### src/rtl/gnr_node_array_pkg.sv
// ----------------------------------------------------------------------------
// gnr_pkg: shared constants and helpers for the gene-node array.
// Rev 1.0
// ----------------------------------------------------------------------------
`default_nettype none

package gnr_pkg;

  localparam int GNR_LUT_IDX_MAX = 6;

  function automatic int gnr_clog2(input int v);
    int r;
    r = 0;
    for (int i = 0; i < 31; i++) begin
      if ((1 << i) < v) r = i + 1;
    end
    return r;
  endfunction

  // Saturating increment; callers truncate the result to their counter width.
  function automatic logic [31:0] gnr_sat_inc(input logic [31:0] cnt, input logic [31:0] max_v);
    return (cnt >= max_v) ? max_v : cnt + 32'd1;
  endfunction

endpackage

`default_nettype wire

### src/rtl/gnr_node_array_if.sv
// ----------------------------------------------------------------------------
// gnr_node_array_if: control, regulator and state bundle of the gene-node array.
// Rev 1.0
// ----------------------------------------------------------------------------
`default_nettype none

interface gnr_node_array_if #(
  parameter int NUM_CH = 2,
  parameter int K      = 2
);
  logic                  reset_nos;
  logic                  hold_mode;
  logic [(2**K)-1:0]     lut;
  logic [NUM_CH-1:0]     init_state;
  logic [NUM_CH-1:0]     start_s;
  logic [NUM_CH*K-1:0]   regs_in;
  logic [NUM_CH-1:0]     s;
  logic [NUM_CH-1:0]     galphas_s;
  logic [NUM_CH-1:0]     stable;

  modport master (
    output reset_nos, hold_mode, lut, init_state, start_s, regs_in,
    input  s, galphas_s, stable
  );

  modport slave (
    input  reset_nos, hold_mode, lut, init_state, start_s, regs_in,
    output s, galphas_s, stable
  );
endinterface

`default_nettype wire

### src/rtl/gnr_node_array_ch.sv
// ----------------------------------------------------------------------------
// gnr_node_ch: one boolean gene-node channel with update divider and stability flag.
// Rev 1.0
// ----------------------------------------------------------------------------
`default_nettype none

module gnr_node_ch
  import gnr_pkg::*;
#(
  parameter int K          = 2,
  parameter int DIV        = 2,
  parameter int STABLE_THR = 4,
  parameter int STAB_W     = 4
) (
  input  wire logic              clk,
  input  wire logic              rst,
  input  wire logic              reset_nos_i,
  input  wire logic              hold_mode_i,
  input  wire logic [(2**K)-1:0] lut_i,
  input  wire logic              init_i,
  input  wire logic              start_i,
  input  wire logic [K-1:0]      regs_i,
  output logic                   s_o,
  output logic                   stable_o
);

  localparam int                PH_W      = (DIV > 1) ? gnr_clog2(DIV) : 1;
  localparam logic [PH_W-1:0]   PH_RELOAD = PH_W'(DIV - 1);
  localparam logic [31:0]       CNT_MAX   = 32'((1 << STAB_W) - 1);
  localparam logic [STAB_W-1:0] THR       = STAB_W'(STABLE_THR);

  logic              s_q;
  logic              stable_q;
  logic [PH_W-1:0]   phase_q;
  logic [STAB_W-1:0] cnt_q;
  logic              s_d;
  logic [STAB_W-1:0] cnt_d;

  always_comb begin
    s_d   = hold_mode_i ? s_q : lut_i[regs_i];
    cnt_d = '0;
    if (s_d == s_q) cnt_d = STAB_W'(gnr_sat_inc(32'(cnt_q), CNT_MAX));
  end

  // After rst the divider is preloaded so the first start is skipped;
  // after reset_nos it is cleared so the first start updates.
  always_ff @(posedge clk) begin
    if (!rst) begin
      s_q      <= 1'b0;
      cnt_q    <= '0;
      stable_q <= 1'b0;
      phase_q  <= PH_RELOAD;
    end else if (reset_nos_i) begin
      s_q      <= init_i;
      cnt_q    <= '0;
      stable_q <= 1'b0;
      phase_q  <= '0;
    end else if (start_i) begin
      if (phase_q == '0) begin
        s_q      <= s_d;
        cnt_q    <= cnt_d;
        stable_q <= (cnt_d >= THR);
        phase_q  <= PH_RELOAD;
      end else begin
        phase_q  <= phase_q - PH_W'(1);
      end
    end
  end

  assign s_o      = s_q;
  assign stable_o = stable_q;

endmodule

`default_nettype wire

### src/rtl/gnr_node_array.sv
// ----------------------------------------------------------------------------
// gnr_node_array: NUM_CH independent gene-node channels sharing one truth table.
// Rev 1.0
// ----------------------------------------------------------------------------
`default_nettype none

module gnr_node_array
  import gnr_pkg::*;
#(
  parameter int NUM_CH     = 2,
  parameter int K          = 2,
  parameter int DIV        = 2,
  parameter int STABLE_THR = 4,
  parameter int STAB_W     = 4
) (
  input  wire logic        clk,
  input  wire logic        rst,
  gnr_node_array_if.slave  bus
);

  logic [NUM_CH-1:0] s_w;
  logic [NUM_CH-1:0] stable_w;

  for (genvar c = 0; c < NUM_CH; c++) begin : g_ch
    gnr_node_ch #(
      .K          (K),
      .DIV        (DIV),
      .STABLE_THR (STABLE_THR),
      .STAB_W     (STAB_W)
    ) u_ch (
      .clk         (clk),
      .rst         (rst),
      .reset_nos_i (bus.reset_nos),
      .hold_mode_i (bus.hold_mode),
      .lut_i       (bus.lut),
      .init_i      (bus.init_state[c]),
      .start_i     (bus.start_s[c]),
      .regs_i      (bus.regs_in[c*K +: K]),
      .s_o         (s_w[c]),
      .stable_o    (stable_w[c])
    );
  end

  assign bus.s         = s_w;
  assign bus.galphas_s = s_w;
  assign bus.stable    = stable_w;

endmodule

`default_nettype wire

### src/flat_wrapper.sv
// flat-port wrapper written by rule: the top's interface ports become plain ports
module gnr_node_array_flat import gnr_pkg::*;
#(
  parameter int NUM_CH     = 2,
  parameter int K          = 2,
  parameter int DIV        = 2,
  parameter int STABLE_THR = 4,
  parameter int STAB_W     = 4
)
  (clk, rst, bus_reset_nos, bus_hold_mode, bus_lut, bus_init_state, bus_start_s, bus_regs_in, bus_s, bus_galphas_s, bus_stable);
  gnr_node_array_if #(.NUM_CH(NUM_CH), .K(K)) bus_i ();
  input  wire logic clk;
  input  wire logic rst;
  input wire logic [$bits(bus_i.reset_nos)-1:0] bus_reset_nos;
  input wire logic [$bits(bus_i.hold_mode)-1:0] bus_hold_mode;
  input wire logic [$bits(bus_i.lut)-1:0] bus_lut;
  input wire logic [$bits(bus_i.init_state)-1:0] bus_init_state;
  input wire logic [$bits(bus_i.start_s)-1:0] bus_start_s;
  input wire logic [$bits(bus_i.regs_in)-1:0] bus_regs_in;
  output wire logic [$bits(bus_i.s)-1:0] bus_s;
  output wire logic [$bits(bus_i.galphas_s)-1:0] bus_galphas_s;
  output wire logic [$bits(bus_i.stable)-1:0] bus_stable;
  assign bus_i.reset_nos = bus_reset_nos;
  assign bus_i.hold_mode = bus_hold_mode;
  assign bus_i.lut = bus_lut;
  assign bus_i.init_state = bus_init_state;
  assign bus_i.start_s = bus_start_s;
  assign bus_i.regs_in = bus_regs_in;
  assign bus_s = bus_i.s;
  assign bus_galphas_s = bus_i.galphas_s;
  assign bus_stable = bus_i.stable;
  gnr_node_array #(.NUM_CH(NUM_CH), .K(K), .DIV(DIV), .STABLE_THR(STABLE_THR), .STAB_W(STAB_W)) u_core (.clk(clk), .rst(rst), .bus(bus_i));
endmodule
### config.mk
export PLATFORM = ihp-sg13g2
export DESIGN_NAME = gnr_node_array_flat
export DESIGN_NICKNAME = d
export VERILOG_FILES = /design/src/rtl/gnr_node_array_pkg.sv /design/src/rtl/gnr_node_array_if.sv /design/src/rtl/gnr_node_array_ch.sv /design/src/rtl/gnr_node_array.sv /design/src/flat_wrapper.sv
export SDC_FILE = /design/constraint.sdc
export NUM_CORES = 1
export LEC_CHECK = 0
export BUFFER_PORTS_ARGS = -buffer_cell sg13g2_buf_4
export CAP_MARGIN = 20
export CORE_MARGIN = 22
export CORE_UTILIZATION = 32
export DETAILED_ROUTE_END_ITERATION = 7
export PLACE_DENSITY = 0.52
export SYNTH_ARGS = -nofsm -noshare
export SYNTH_HDL_FRONTEND = slang
export SYNTH_SLANG_ARGS = --single-unit
### constraint.sdc
create_clock -name clk -period 0.9 [get_ports clk]
set_clock_uncertainty 0.1 [all_clocks]
set_input_delay 0.09 -clock clk [delete_from_list [all_inputs] [get_ports clk]]
set_output_delay 0.09 -clock clk [all_outputs]
set_load 0.02 [all_outputs]
# Yosys cells after proc, flatten, opt, wreduce, memory -nomap -nowiden
# Cells that the tools add are included.
dict set report classes {
  n_mux 22
  addsub 4
  n_lt_le_gt_ge 6
  eq_ne 4
  bitwise_logic 3
  reduce_logical 7
}
# operator n
set ops {}
lappend ops {{2-to-1 mux 1 bit} 16}
lappend ops {{2-to-1 mux 4 bit} 4}
lappend ops {{adder 4 x 1 -> 4 bit, second input constant} 2}
lappend ops {{>= comparator 4 x 3 -> 1 bit, second input constant} 2}
lappend ops {{>= comparator 4 bit, second input constant} 2}
lappend ops {{AND reduction 2 bit} 4}
lappend ops {{less-than comparator 2 x 3 -> 1 bit, second input constant} 2}
lappend ops {{binary-select mux 1 bit (select 2 bit)} 2}
lappend ops {{!= test 2 bit, second input constant} 2}
lappend ops {{nonzero test 2 bit} 2}
lappend ops {{NOT 1 bit} 3}
lappend ops {{== test 1 bit} 2}
lappend ops {{OR reduction 2 bit} 1}
lappend ops {{subtractor 1 bit, second input constant} 2}
dict set report totals {
  out_inout_bits 6
  elab_cells 54
  register_bits 14
}

# Logic depth before layout (Yosys ltp)
# Gate-level depths: netlist (run 1).
dict set report depth {
  depth_word 6
  mapped_depth 5
}

# Modules after synthesis
# From an unflattened synthesis (run 1), not the netlist that was laid out.
dict set report unflattened {
  cells_unflattened 112
  area_unflattened_um2 1640.2
}
# module cells_each area_per_inst_um2 instances
set by_module_without_submodules {}
lappend by_module_without_submodules {gnr_node_ch 55 812.9 2}
lappend by_module_without_submodules {gnr_node_array 2 14.5 1}

# Least setup slack after synthesis (run 1)
# No wires, ideal clock.
dict set report synth_timing {
  path_kind {input port to flip-flop}
  startpoint {in bus_regs_in[0]}
  endpoint {reg u_core.g_ch[0].u_ch.cnt_q[0]}
  arrival_ns 0.723
  setup_ns 0.118
  slack_ns -0.041
  stages 4
  cell_sequence {mux2_2 -> xnor2_1 -> a221oi_1 -> a21o_1}
}
dict set report synth_via {
  elab_chain_cells 5
}
# element line_no
set synth_rtl {}
lappend synth_rtl {{from (decl)} flat_wrapper.sv:19} ;# input wire logic [$bits(bus_i.regs_in)-1:0] bus_regs_in;
lappend synth_rtl {{binary-select mux 1 bit (select 2 bit)} gnr_node_array_ch.sv:40} ;# s_d = hold_mode_i ? s_q : lut_i[regs_i];
lappend synth_rtl {{2-to-1 mux 1 bit (implied by the code)} gnr_node_array_ch.sv:40}
lappend synth_rtl {{2-to-1 mux 1 bit} gnr_node_array_ch.sv:40}
lappend synth_rtl {{== test 1 bit} gnr_node_array_ch.sv:42} ;# if (s_d == s_q) cnt_d = STAB_W'(gnr_sat_inc(32'(cnt_q), CNT_MAX));
lappend synth_rtl {{2-to-1 mux 4 bit} gnr_node_array_ch.sv:42}
lappend synth_rtl {{to (signal assigned)} gnr_node_array_ch.sv:61} ;# cnt_q <= cnt_d;
lappend synth_rtl {{to (decl)} gnr_node_array_ch.sv:35} ;# logic [STAB_W-1:0] cnt_q;
# No other way between the ends. The select of a mux whose other input is x is not followed.
# A chain may end at the register's enable or synchronous reset.

# Worst setup path after layout (run 1)
dict set report layout_timing {
  startpoint {reg u_core.g_ch[1].u_ch.s_q}
  endpoint {reg u_core.g_ch[1].u_ch.stable_q}
}
dict set report layout_via {
  elab_chain_cells 4
}
# element line_no
set layout_rtl {}
lappend layout_rtl {{from (decl)} gnr_node_array_ch.sv:32} ;# logic s_q;
lappend layout_rtl {{from (signal assigned)} gnr_node_array_ch.sv:54} ;# s_q <= init_i;
lappend layout_rtl {{2-to-1 mux 1 bit} gnr_node_array_ch.sv:40}
lappend layout_rtl {{== test 1 bit (*)} gnr_node_array_ch.sv:42}
lappend layout_rtl {{2-to-1 mux 4 bit (*)} gnr_node_array_ch.sv:42}
lappend layout_rtl {{>= comparator 4 x 3 -> 1 bit (*)} gnr_node_array_ch.sv:62} ;# stable_q <= (cnt_d >= THR);
lappend layout_rtl {{to (signal assigned)} gnr_node_array_ch.sv:62}
lappend layout_rtl {{to (decl)} gnr_node_array_ch.sv:33} ;# logic stable_q;
# Mark *: on every way between the ends. The rest lies on a longest branch, timed or not.

==> results of run 1 <==
-- per-stage QoR --
stage / utilization / power (mW) / instances
6_report: 0.439 / 1.32 / 171
5_1_grt: 0.439 / 1.39 / 171
4_1_cts: 0.439 / 1.34 / 171
3_5_place_dp: 0.429 / 1.08 / 168
3_3_place_gp: 0.429 / 1.07 / 168
2_1_floorplan: - / 0.981 / 131
-- final cells by class --
type / instances / area share
Timing Repair Buffer: 44 / 0.207
Multi-Input combinational cell: 88 / 0.410
Tie cell: 14 / 0.0439
Sequential cell: 14 / 0.297
Clock buffer: 3 / 0.0188
Inverter: 8 / 0.0235
-- synth_stat cells, drive strengths merged --
master / instances / area share
dfrbpq: 14 / 0.39
a21oi: 10 / 0.052
a21o: 8 / 0.058
and2: 8 / 0.042
inv: 8 / 0.031
buf: 7 / 0.029
nand2: 7 / 0.029
nand3: 7 / 0.036
nor2: 7 / 0.029
nor2b: 7 / 0.036
mux2: 6 / 0.067
o21ai: 6 / 0.031
xnor2: 6 / 0.050
nand2b: 4 / 0.021
or4: 4 / 0.033
a221oi: 2 / 0.017
and4: 2 / 0.017
nand4: 2 / 0.012
nor3: 2 / 0.010
tiehi: 1 / 0.0042
-- layer usage --
| layer | GRT usage | vias up |
|---|---|---|
| Metal1 | - | 507 |
| Metal2 | 0.0938 | 370 |
| Metal3 | 0.0553 | 4 |
| Metal4 | 0 | 0 |
| Metal5 | 0 | - |
-- where the power goes --
| part | switching, mW | internal [mW] |
|---|---|---|
| Combinational | 0.0940 | 0.115 |
| Clock | 0.128 | 0.123 |
| Sequential | 0.00866 | 0.854 |
| Total | 0.231 | 1.09 |
-- kinds of logic after synthesis --
| group | Yosys count | share of synthesized area |
|---|---|---|
| xor gates and xnor gates | 6 | 0.0500 |
| DFF | 14 | 0.394 |
| other | 1 | 0.00417 |
| muxes | 6 | 0.0667 |
| and+or+nand+nor | 50 | 0.267 |
| buffers and inverters | 15 | 0.0604 |
| AOI/OAI and AO/OA | 26 | 0.158 |
-- worst max-delay path, stage by stage, from the launching register on --
cell and delay, ps:
dfrbpq_2 210, inv_4 30, xnor2_1 90, a221oi_1 150, buf_2 130, a21o_1 110
-- sequential cells by signal, summed over array words and instances, names as in the netlist --
name and count:
u_core.g_ch.u_ch.s_o 2, u_core.g_ch.u_ch.stable_o 2, u_core.g_ch.u_ch.cnt_q 8, u_core.g_ch.u_ch.phase_q 2
-- repair_timing --
action | 4_1_cts | 5_1_grt
pin swaps | 1 | 1
setup endpoints to repair | 10 | 11
gates resized for setup | 2 | 1
gates cloned | 0 | 0
-- worst max path at each step --
stage                                               to  slack [ps]  cells past startpoint
after CTS                 u_core.g_ch[1].u_ch.stable_o         -50                      5
after floorplan           u_core.g_ch[0].u_ch.cnt_q[0]         -30                      4
after global placement    u_core.g_ch[0].u_ch.cnt_q[1]        -140                      6
after detailed placement  u_core.g_ch[0].u_ch.cnt_q[1]        -170                      6
after global routing      u_core.g_ch[1].u_ch.stable_o        -100                      5
final                     u_core.g_ch[1].u_ch.stable_o         -30                      5
==> flow_metrics.py, run 1 <==
metrics = {
    "outcome": {
        "status": "finished with violations",
        "violations": "setup timing",
    },
    "die": {
        "core_mm2": 0.00527,
        "initial_core_util": 0.330,
        "die_w_um": 118,
        "fp-row-count": 19,
        "nWellTaps": 0,
        "die_area_mm2": 0.0139,
        "io_pins": 22,
        "die_h_um": 118,
    },
    "routing": {
        "wl_metal2_um": 1900,
        "drc": 0,
        "wl_metal3_um": 1410,
        "first_pass_iters": 2,
        "num_vias": 881,
        "wl_per_cell_um": 19.4,
        "wirelength_um": 3320,
        "wl_metal4_um": 13,
        "ant_nets": 0,
        "routed_via_density": 5.15,
        "topRoutingLayerUsed": "Metal4",
        "drtIter0Drc": 46,
    },
    "setup_path": {
        "worstPathRequired_ps": 860,
        "cp-start-kind": "register",
        "arrival_ps": 890,
        "ff2ff_setup_slack_ps": -30,
        "crit_fanout": 4,
        "cp-end-kind": "register",
        "reg2reg_to": "u_core.g_ch[1].u_ch.stable_o",
        "r2r_start": "u_core.g_ch[1].u_ch.s_o",
        "path_class": "register to register",
        "crit_start": "u_core.g_ch[1].u_ch.s_o",
        "r2r_cells": 5,
    },
    "cells_and_area": {
        "layout.nets": 189,
        "ff_latch_area_um2": 688,
        "finalInstanceArea_mm2": 0.00232,
        "layout-drive-gt1-share": 0.216,
        "layout_commonest_cell": "buf_4",
        "multiInputGateArea_um2": 951,
        "areaGrowthSynthToFinish_pct": 33.0,
        "num-fill-cells": 341,
        "antennaDiodeCount": 0,
        "final_cell_mix": "24 x buf_4, 19 x buf_1, 14 x tiehi, 13 x dfrbpq_1, 10 x a21oi_1",
    },
    "clock_tree": {
        "tritoncts": "built",
        "postCtsSetupBuffers": 0,
        "clk_latency_ps": 180,
        "numCtsBuffers": 3,
        "ctsLongestPathBuffers": 2,
        "cts_root_buffer": "buf_4",
        "path_clk_slew_ps": 50,
        "ctsHoldBuffers": 0,
        "clkSinkCount": 14,
        "htree_levels": 1,
    },
    "logic_synthesis": {
        "synth_cell_types": 22,
        "syn-cell-area_mm2": 0.00174,
        "synth-seq-cells": 14,
        "ys.warnings.count": 1,
        "syn-instance-count": 118,
        "syn_avg_cell_area_um2": 14.8,
        "yosysSeqAreaShare": 0.394,
    },
    "global_route": {
        "overflow": 0,
        "antenna_found_initial": 0,
        "grt_use_total": 0.0361,
        "grt_pass1_wl_um": 5580,
        "grt_max_degree": 9,
        "grt_pass1_vias": 954,
    },
    "timing": {
        "slew_headroom": 0.933,
        "finalSetupViolations": 8,
        "tns_ps": -151,
        "min_period_over_period": 1.03,
        "fin_crit_ps": 929,
        "finalMaxSlewViolations": 0,
        "fmaxAchievable_mhz": 1080,
        "whs_ps": 19.2,
        "tightest_slew_ps": 169,
        "finalHoldViolations": 0,
        "worst_slack_ps": -28.8,
        "drv_fanout": 0,
        "rsz0062_at_grt": "true",
    },
    "worst_hold_path": {
        "whs_endpoint": "u_core.g_ch[1].u_ch.s_o",
        "worstHoldStart": "bus_init_state[1]",
        "hold_class": "input port to register",
        "hold_depth": 3,
    },
    "power_and_ir_drop": {
        "leakage_nw": 194,
        "power_density_mw_per_mm2": 571,
        "irDropWorstVdd_mv": 2.27,
    },
    "flow_run": {
        "cap_violations": 0,
    },
    "placement": {
        "detailed_place.area_mm2": 0.00226,
        "place_hpwl_um": 2770,
        "port_buffers": 21,
        "place_congestion": 0.520,
        "place_ws_ps": -169,
    },
}
Power figures use the tool's default switching activity.
==> run 2: changes to the inputs <==
--- a/config.mk
+++ b/config.mk
@@ -10,6 +10,7 @@
 export CORE_MARGIN = 22
 export CORE_UTILIZATION = 32
 export DETAILED_ROUTE_END_ITERATION = 7
+export HOLD_SLACK_MARGIN = 0.1
 export PLACE_DENSITY = 0.52
 export SYNTH_ARGS = -nofsm -noshare
 export SYNTH_HDL_FRONTEND = slang
==> run 2 against run 1 <==
Against the previous run: worst hold slack better by 92 ps; final cell count up 2.9%; non-clock buffer count up 5; clock power about the same; the flow still finishes with violations (setup timing); flip-flop and latch count did not move; combinational power rose by 7%; critical path type unchanged; critical path depth stayed put; die area is the same; power up 1.4%; first-iteration DRC count grew 17%; sequential power about the same.
==> flow_metrics.py, run 2 (synthesis results as in run 1) <==
metrics = {
    "outcome": {
        "status": "finished with violations",
        "violations": "setup timing",
    },
    "clock_tree": {
        "path_clk_slew_ps": 50,
        "clkSinkCount": 14,
        "clk_latency_ps": 180,
        "ctsLongestPathBuffers": 2,
        "numCtsBuffers": 3,
        "htree_levels": 1,
        "tritoncts": "built",
        "cts_root_buffer": "buf_4",
    },
    "power_and_ir_drop": {
        "leakage_nw": 190,
        "irDropWorstVdd_mv": 3.32,
        "power_density_mw_per_mm2": 559,
    },
    "flow_run": {
        "cap_violations": 0,
    },
    "setup_path": {
        "cp-end-kind": "register",
        "reg2reg_to": "u_core.g_ch[1].u_ch.stable_o",
        "cp_slowest_cell": "dfrbpq_2",
        "r2r_cells": 5,
        "ff2ff_setup_slack_ps": -40,
        "cp-start-kind": "register",
        "crit_fanout": 4,
        "worstPathRequired_ps": 860,
        "cp_num_buf_inv": 2,
        "crit_end": "u_core.g_ch[1].u_ch.stable_o",
        "path_cells": "inv_4 -> xnor2_1 -> a221oi_1 -> buf_2 -> a21o_1",
        "path_class": "register to register",
        "crit_start": "u_core.g_ch[1].u_ch.s_o",
        "slowest_delay_ps": 210,
        "r2r_start": "u_core.g_ch[1].u_ch.s_o",
        "arrival_ps": 900,
        "crit_cells": 5,
        "cp_top_family": "compound AO/OA/AOI/OAI gates",
    },
    "timing": {
        "tightest_slew_ps": 169,
        "fmaxAchievable_mhz": 1060,
        "drv_fanout": 0,
        "worst_slack_ps": -39.1,
        "fin_crit_ps": 939,
        "slew_headroom": 0.933,
        "finalMaxSlewViolations": 0,
        "whs_ps": 111,
        "finalHoldViolations": 0,
        "min_period_over_period": 1.04,
        "tns_ps": -201,
        "finalSetupViolations": 8,
        "rsz0062_at_grt": "true",
    },
    "routing": {
        "drtIter0Drc": 54,
        "wl_metal4_um": 36,
        "ant_nets": 0,
        "wl_metal2_um": 2010,
        "wl_metal3_um": 1420,
        "drc": 0,
        "first_pass_iters": 3,
        "wl_per_cell_um": 19.7,
        "wirelength_um": 3470,
        "routed_via_density": 5.14,
        "num_vias": 904,
    },
    "die": {
        "fp-row-count": 19,
        "io_pins": 22,
        "initial_core_util": 0.330,
        "die_h_um": 118,
        "nWellTaps": 0,
        "die_w_um": 118,
        "die_area_mm2": 0.0139,
        "core_mm2": 0.00527,
    },
    "placement": {
        "port_buffers": 21,
        "place_hpwl_um": 2770,
        "place_congestion": 0.520,
        "dp.cells": 168,
    },
    "global_route": {
        "antenna_found_initial": 0,
        "grt_pass1_vias": 961,
        "overflow": 0,
        "grt_pass1_wl_um": 5660,
        "grt-busiest-layer": "Metal2",
        "grtUsagemetal4": 0,
        "gr-usage-metal3": 0.0551,
        "grt_use_total": 0.0366,
        "grt_max_degree": 9,
        "use_metal2": 0.0969,
    },
    "cells_and_area": {
        "layout-drive-gt1-share": 0.210,
        "antennaDiodeCount": 0,
        "regMostFlops": "u_core.g_ch.u_ch.cnt_q",
        "ff_latch_area_um2": 688,
        "areaGrowthSynthToFinish_pct": 37.7,
        "largest_register_ffs": 8,
        "layout.nets": 194,
        "final_cell_mix": "24 x buf_4, 19 x buf_1, 14 x tiehi, 13 x dfrbpq_1, 10 x a21oi_1",
        "fin_cells": 176,
        "num-fill-cells": 342,
        "multiInputGateArea_um2": 951,
        "layout_commonest_cell": "buf_4",
    },
    "worst_hold_path": {
        "hold_class": "input port to register",
    },
}
## run 2: what timing repair did
item	CTS	global route
hold buffers	5	0
endpoints found under the hold margin	4	0
setup buffers	0	0
setup endpoints to repair	10	11
pin swaps	1	1
resized for setup	2	1
## run 2: worst min-delay path by stage
stage | slack (ps) | cells past startpoint | start | to
2_1_floorplan | 60 | 1 | rst | u_core.g_ch[0].u_ch.phase_q
3_3_place_gp | 210 | 3 | bus_init_state[0] | u_core.g_ch[0].u_ch.s_o
3_5_place_dp | 210 | 3 | bus_init_state[0] | u_core.g_ch[0].u_ch.s_o
4_1_cts | 110 | 3 | bus_reset_nos | u_core.g_ch[1].u_ch.phase_q
5_1_grt | 120 | 4 | bus_reset_nos | u_core.g_ch[1].u_ch.s_o
6_report | 110 | 3 | bus_reset_nos | u_core.g_ch[0].u_ch.phase_q
## run 2: worst register-to-register path, stage by stage (launching register included)
cell and delay (ps):
dfrbpq_2 210, inv_4 30, xnor2_1 90, a221oi_1 150, buf_2 130, a21o_1 110
## run 2: cell type report
class,instances,share of cell area
inverter,8,0.0227
clock buffer,3,0.0182
tie,14,0.0424
sequential,14,0.287
timing repair buffer,49,0.234
multi-input combinational,88,0.396
## run 2: layer usage
metal,up-vias,share of wire
Metal5,-,0
Metal4,0,0.010
Metal3,8,0.41
Metal2,378,0.58
Metal1,518,-
## run 2: through the flow
| stage | utilization | cell area [µm²] | power [mW] | setup WS (ps) |
|---|---|---|---|---|
| 2_1_floorplan | - | 1840 | 0.981 | -28.0 |
| 3_3_place_gp | 0.429 | 2260 | 1.07 | -138 |
| 3_5_place_dp | 0.429 | 2260 | 1.08 | -169 |
| 4_1_cts | 0.454 | 2400 | 1.35 | -48.1 |
| 5_1_grt | 0.455 | 2400 | 1.40 | -100 |
| 6_report | 0.455 | 2400 | 1.34 | -39.1 |
## run 2: power breakdown
part	switching [mW]	internal (mW)
combinational	0.0966	0.127
sequential	0.00926	0.854
clock	0.132	0.123
total	0.238	1.10
==> run 3: changes to the inputs <==
--- a/config.mk
+++ b/config.mk
@@ -5,13 +5,16 @@
 export SDC_FILE = /design/constraint.sdc
 export NUM_CORES = 1
 export LEC_CHECK = 0
+export ABC_AREA = 1
 export BUFFER_PORTS_ARGS = -buffer_cell sg13g2_buf_4
 export CAP_MARGIN = 20
+export CELL_PAD_IN_SITES_DETAIL_PLACEMENT = 0
+export CELL_PAD_IN_SITES_GLOBAL_PLACEMENT = 2
 export CORE_MARGIN = 22
 export CORE_UTILIZATION = 32
 export DETAILED_ROUTE_END_ITERATION = 7
 export HOLD_SLACK_MARGIN = 0.1
-export PLACE_DENSITY = 0.52
+export PLACE_DENSITY = 0.78
 export SYNTH_ARGS = -nofsm -noshare
 export SYNTH_HDL_FRONTEND = slang
 export SYNTH_SLANG_ARGS = --single-unit
==> constraint.sdc (replaced) <==
create_clock -name clk -period 1 [get_ports clk]
set_clock_uncertainty 0.1 [all_clocks]
set_input_delay 0.1 -clock clk [delete_from_list [all_inputs] [get_ports clk]]
set_output_delay 0.1 -clock clk [all_outputs]
set_load 0.02 [all_outputs]
==> run 3 against run 2 <==
Against the previous run: the flow now finishes without violations; clock power down 7%; sequential share of layout area grew 0.55 points; non-clock buffer count rose by 5; worst hold slack got worse by 14 ps; die area is 5.0% lower; maximum frequency shrank 2.1%; combinational power shrank 19%; register-to-register slack better by 80 ps; global-route usage up 0.12 points.
==> flow_metrics.py, run 3 <==
metrics = {
    "clock_tree": {
        "htree_levels": 1,
        "path_clk_slew_ps": 60,
        "numCtsBuffers": 3,
        "ctsLongestPathBuffers": 2,
        "tritoncts": "built",
        "clk_latency_ps": 180,
        "clkSinkCount": 14,
        "cts_root_buffer": "buf_4",
    },
    "global_route": {
        "grt_max_degree": 8,
        "grt_use_total": 0.0379,
        "antenna_found_initial": 0,
        "grt_pass1_wl_um": 5490,
        "overflow": 0,
        "grt_pass1_vias": 941,
    },
    "cells_and_area": {
        "final_cell_mix": "25 x nand2_1, 25 x buf_4, 23 x buf_1, 15 x nand3_1",
        "final_core_util": 0.493,
        "regMostFlops": "u_core.g_ch.u_ch.cnt_q",
        "finalInstanceArea_mm2": 0.00237,
        "layout.nets": 207,
        "areaGrowthSynthToFinish_pct": 47.5,
        "layout-drive-gt1-share": 0.233,
        "largest_register_ffs": 8,
        "antennaDiodeCount": 0,
    },
    "placement": {
        "detailed_place.area_mm2": 0.00206,
        "place_congestion": 0.472,
        "port_buffers": 21,
        "place_hpwl_um": 2760,
    },
    "timing": {
        "finalMaxSlewViolations": 0,
        "tightest_slew_ps": 184,
        "min_period_over_period": 0.959,
        "slew_headroom": 0.927,
        "finalSetupViolations": 0,
        "drv_fanout": 0,
        "fin_crit_ps": 959,
        "rsz0062_at_grt": "true",
        "finalHoldViolations": 0,
        "fmaxAchievable_mhz": 1040,
    },
    "logic_synthesis": {
        "synth_flop_cell": "dfrbpq_1",
        "syn_avg_cell_area_um2": 12.8,
        "yosysSeqAreaShare": 0.428,
        "netlist_top_cells_count": "26 x nand2_1, 16 x a21oi_1, 15 x inv_1, 15 x nand3_1, 14 x dfrbpq_1",
        "synth_cell_types": 16,
        "synth.most_common_cell": "nand2_1",
        "syn-instance-count": 125,
        "synth-seq-cells": 14,
        "ys.warnings.count": 1,
        "ys_top_cells_by_area": "dfrbpq_1 43%, nand2_1 12%, a21oi_1 9.0%",
        "yosysTopAreaCell": "dfrbpq_1",
        "syn-cell-area_mm2": 0.00160,
        "yosysTopAreaCellShare": 0.428,
    },
    "power_and_ir_drop": {
        "p_switching_uw": 220,
        "swShare": 0.184,
        "clkPwrFrac": 0.200,
        "p_comb_frac": 0.152,
        "irDropWorstVdd_mv": 3.37,
        "seq_power_share": 0.649,
        "p_int_uw": 972,
        "power_density_mw_per_mm2": 504,
        "leakage_nw": 162,
    },
    "setup_path": {
        "crit_fanout": 3,
        "crit_top_cell": "nor2b_1",
        "cp_top_family": "simple AND/OR/NAND/NOR gates",
        "path_cells": "nand2_2 -> nor2_2 -> inv_1 -> a21oi_1 -> nand3_1 -> nand2_1 -> nor2b_1 -> nor2b_1",
        "slowest_delay_ps": 210,
        "arrival_ps": 920,
        "cp-start-kind": "register",
        "ff2ff_setup_slack_ps": 40,
        "worstPathRequired_ps": 960,
        "cp_slowest_cell": "dfrbpq_1",
        "path_class": "register to register",
        "cp-end-kind": "register",
        "cp_num_buf_inv": 1,
    },
    "die": {
        "die_h_um": 115,
        "nWellTaps": 0,
        "initial_core_util": 0.334,
        "core_mm2": 0.00480,
        "fp-row-count": 18,
        "die_w_um": 115,
        "io_pins": 22,
        "die_area_mm2": 0.0132,
    },
    "routing": {
        "first_pass_iters": 4,
        "wirelength_um": 3470,
        "drc": 0,
        "drtIter0Drc": 30,
        "num_vias": 927,
        "routed_via_density": 4.90,
        "ant_nets": 0,
        "wl_per_cell_um": 18.3,
    },
    "outcome": {
        "status": "completed",
    },
    "flow_run": {
        "cap_violations": 0,
    },
    "worst_hold_path": {
        "hold_class": "input port to register",
    },
}
[run 3: cell types whose count changed after synthesis, sizes merged, moves of 4 or more]
cell / change
o21ai: +4
nand2: +23
nand2b: -4
nand3: +8
inv: +9
xnor2: -4
and2: -8
a21o: -7
or4: -4
mux2: -6
a21oi: +6
[run 3: final timing paths]
| path | startpoint | cells after the start | to |
|---|---|---|---|
| max | u_core.g_ch[1].u_ch.cnt_q[1] | 8 | u_core.g_ch[1].u_ch.stable_o |
| min | bus_reset_nos | 4 | u_core.g_ch[1].u_ch.phase_q |
| max reg2reg | u_core.g_ch[1].u_ch.cnt_q[1] | 8 | u_core.g_ch[1].u_ch.stable_o |
| min reg2reg | u_core.g_ch[1].u_ch.cnt_q[2] | 2 | u_core.g_ch[1].u_ch.cnt_q[2] |
[run 3: power groups by stage]
stage	combinational [mW]	clock [mW]	sequential, mW
finish	0.181	0.238	0.773
global route	0.201	0.266	0.773
CTS	0.172	0.252	0.771
detailed placement	0.153	0	0.783
global placement	0.152	0	0.783
floorplan	0.0745	0	0.784
[run 3: cells by family (layout without fill, tap and decap cells)]
family	count (synthesis)	after routing	share of synthesized area
other	1	14	0.00452
XOR/XNOR	2	2	0.0181
flip-flops	14	14	0.428
AO/OA/AOI/OAI	27	27	0.155
buffers and inverters	23	74	0.0916
AND/OR/NAND/NOR	58	58	0.303
[run 3: through the flow]
step / hold slack [ps] / std cells / setup WS [ps] / total power [mW] / setup TNS, ps
floorplan: 69.0 / 138 / 99.8 / 0.859 / 0
global placement: 169 / 167 / -7.86 / 0.935 / -7.86
detailed placement: 174 / 167 / -19.8 / 0.936 / -19.8
CTS: 101 / 178 / 1.89 / 1.19 / 0
global route: 128 / 189 / -17.5 / 1.24 / -40.5
finish: 96.7 / 189 / 41.0 / 1.19 / 0
[run 3: cell type report]
cell class | instances | area [µm²]
fill | 310 | 2430
multi-input combinational | 87 | 797
sequential | 14 | 691
timing repair buffer | 54 | 626
inverter | 17 | 107
tie | 14 | 102
clock buffer | 3 | 43.5
[run 3: worst reg2reg max path: cells and delay by family, from the launching register on]
kind | cells | stage delay, ps
DFF | 1 | 210
buffers and inverters | 1 | 60
AOI/OAI and AO/OA | 1 | 80
and+or+nand+nor | 6 | 390
[run 3: routing by layer]
metal | vias to the layer above | share of wire | track usage | wire length (µm)
Metal1 | 538 | - | - | -
Metal2 | 387 | 0.59 | 0.0996 | 2040
Metal3 | 2 | 0.41 | 0.0575 | 1420
Metal4 | 0 | 0.00058 | 0 | 2
Metal5 | - | 0 | 0 | 0
[run 3: timing repair]
item,4_1_cts,5_1_grt
pin swaps,1,9
resized for setup,0,12
setup buffers,0,11
hold buffers,8,0
endpoints found under the setup margin,1,8
hold endpoints to repair,4,0
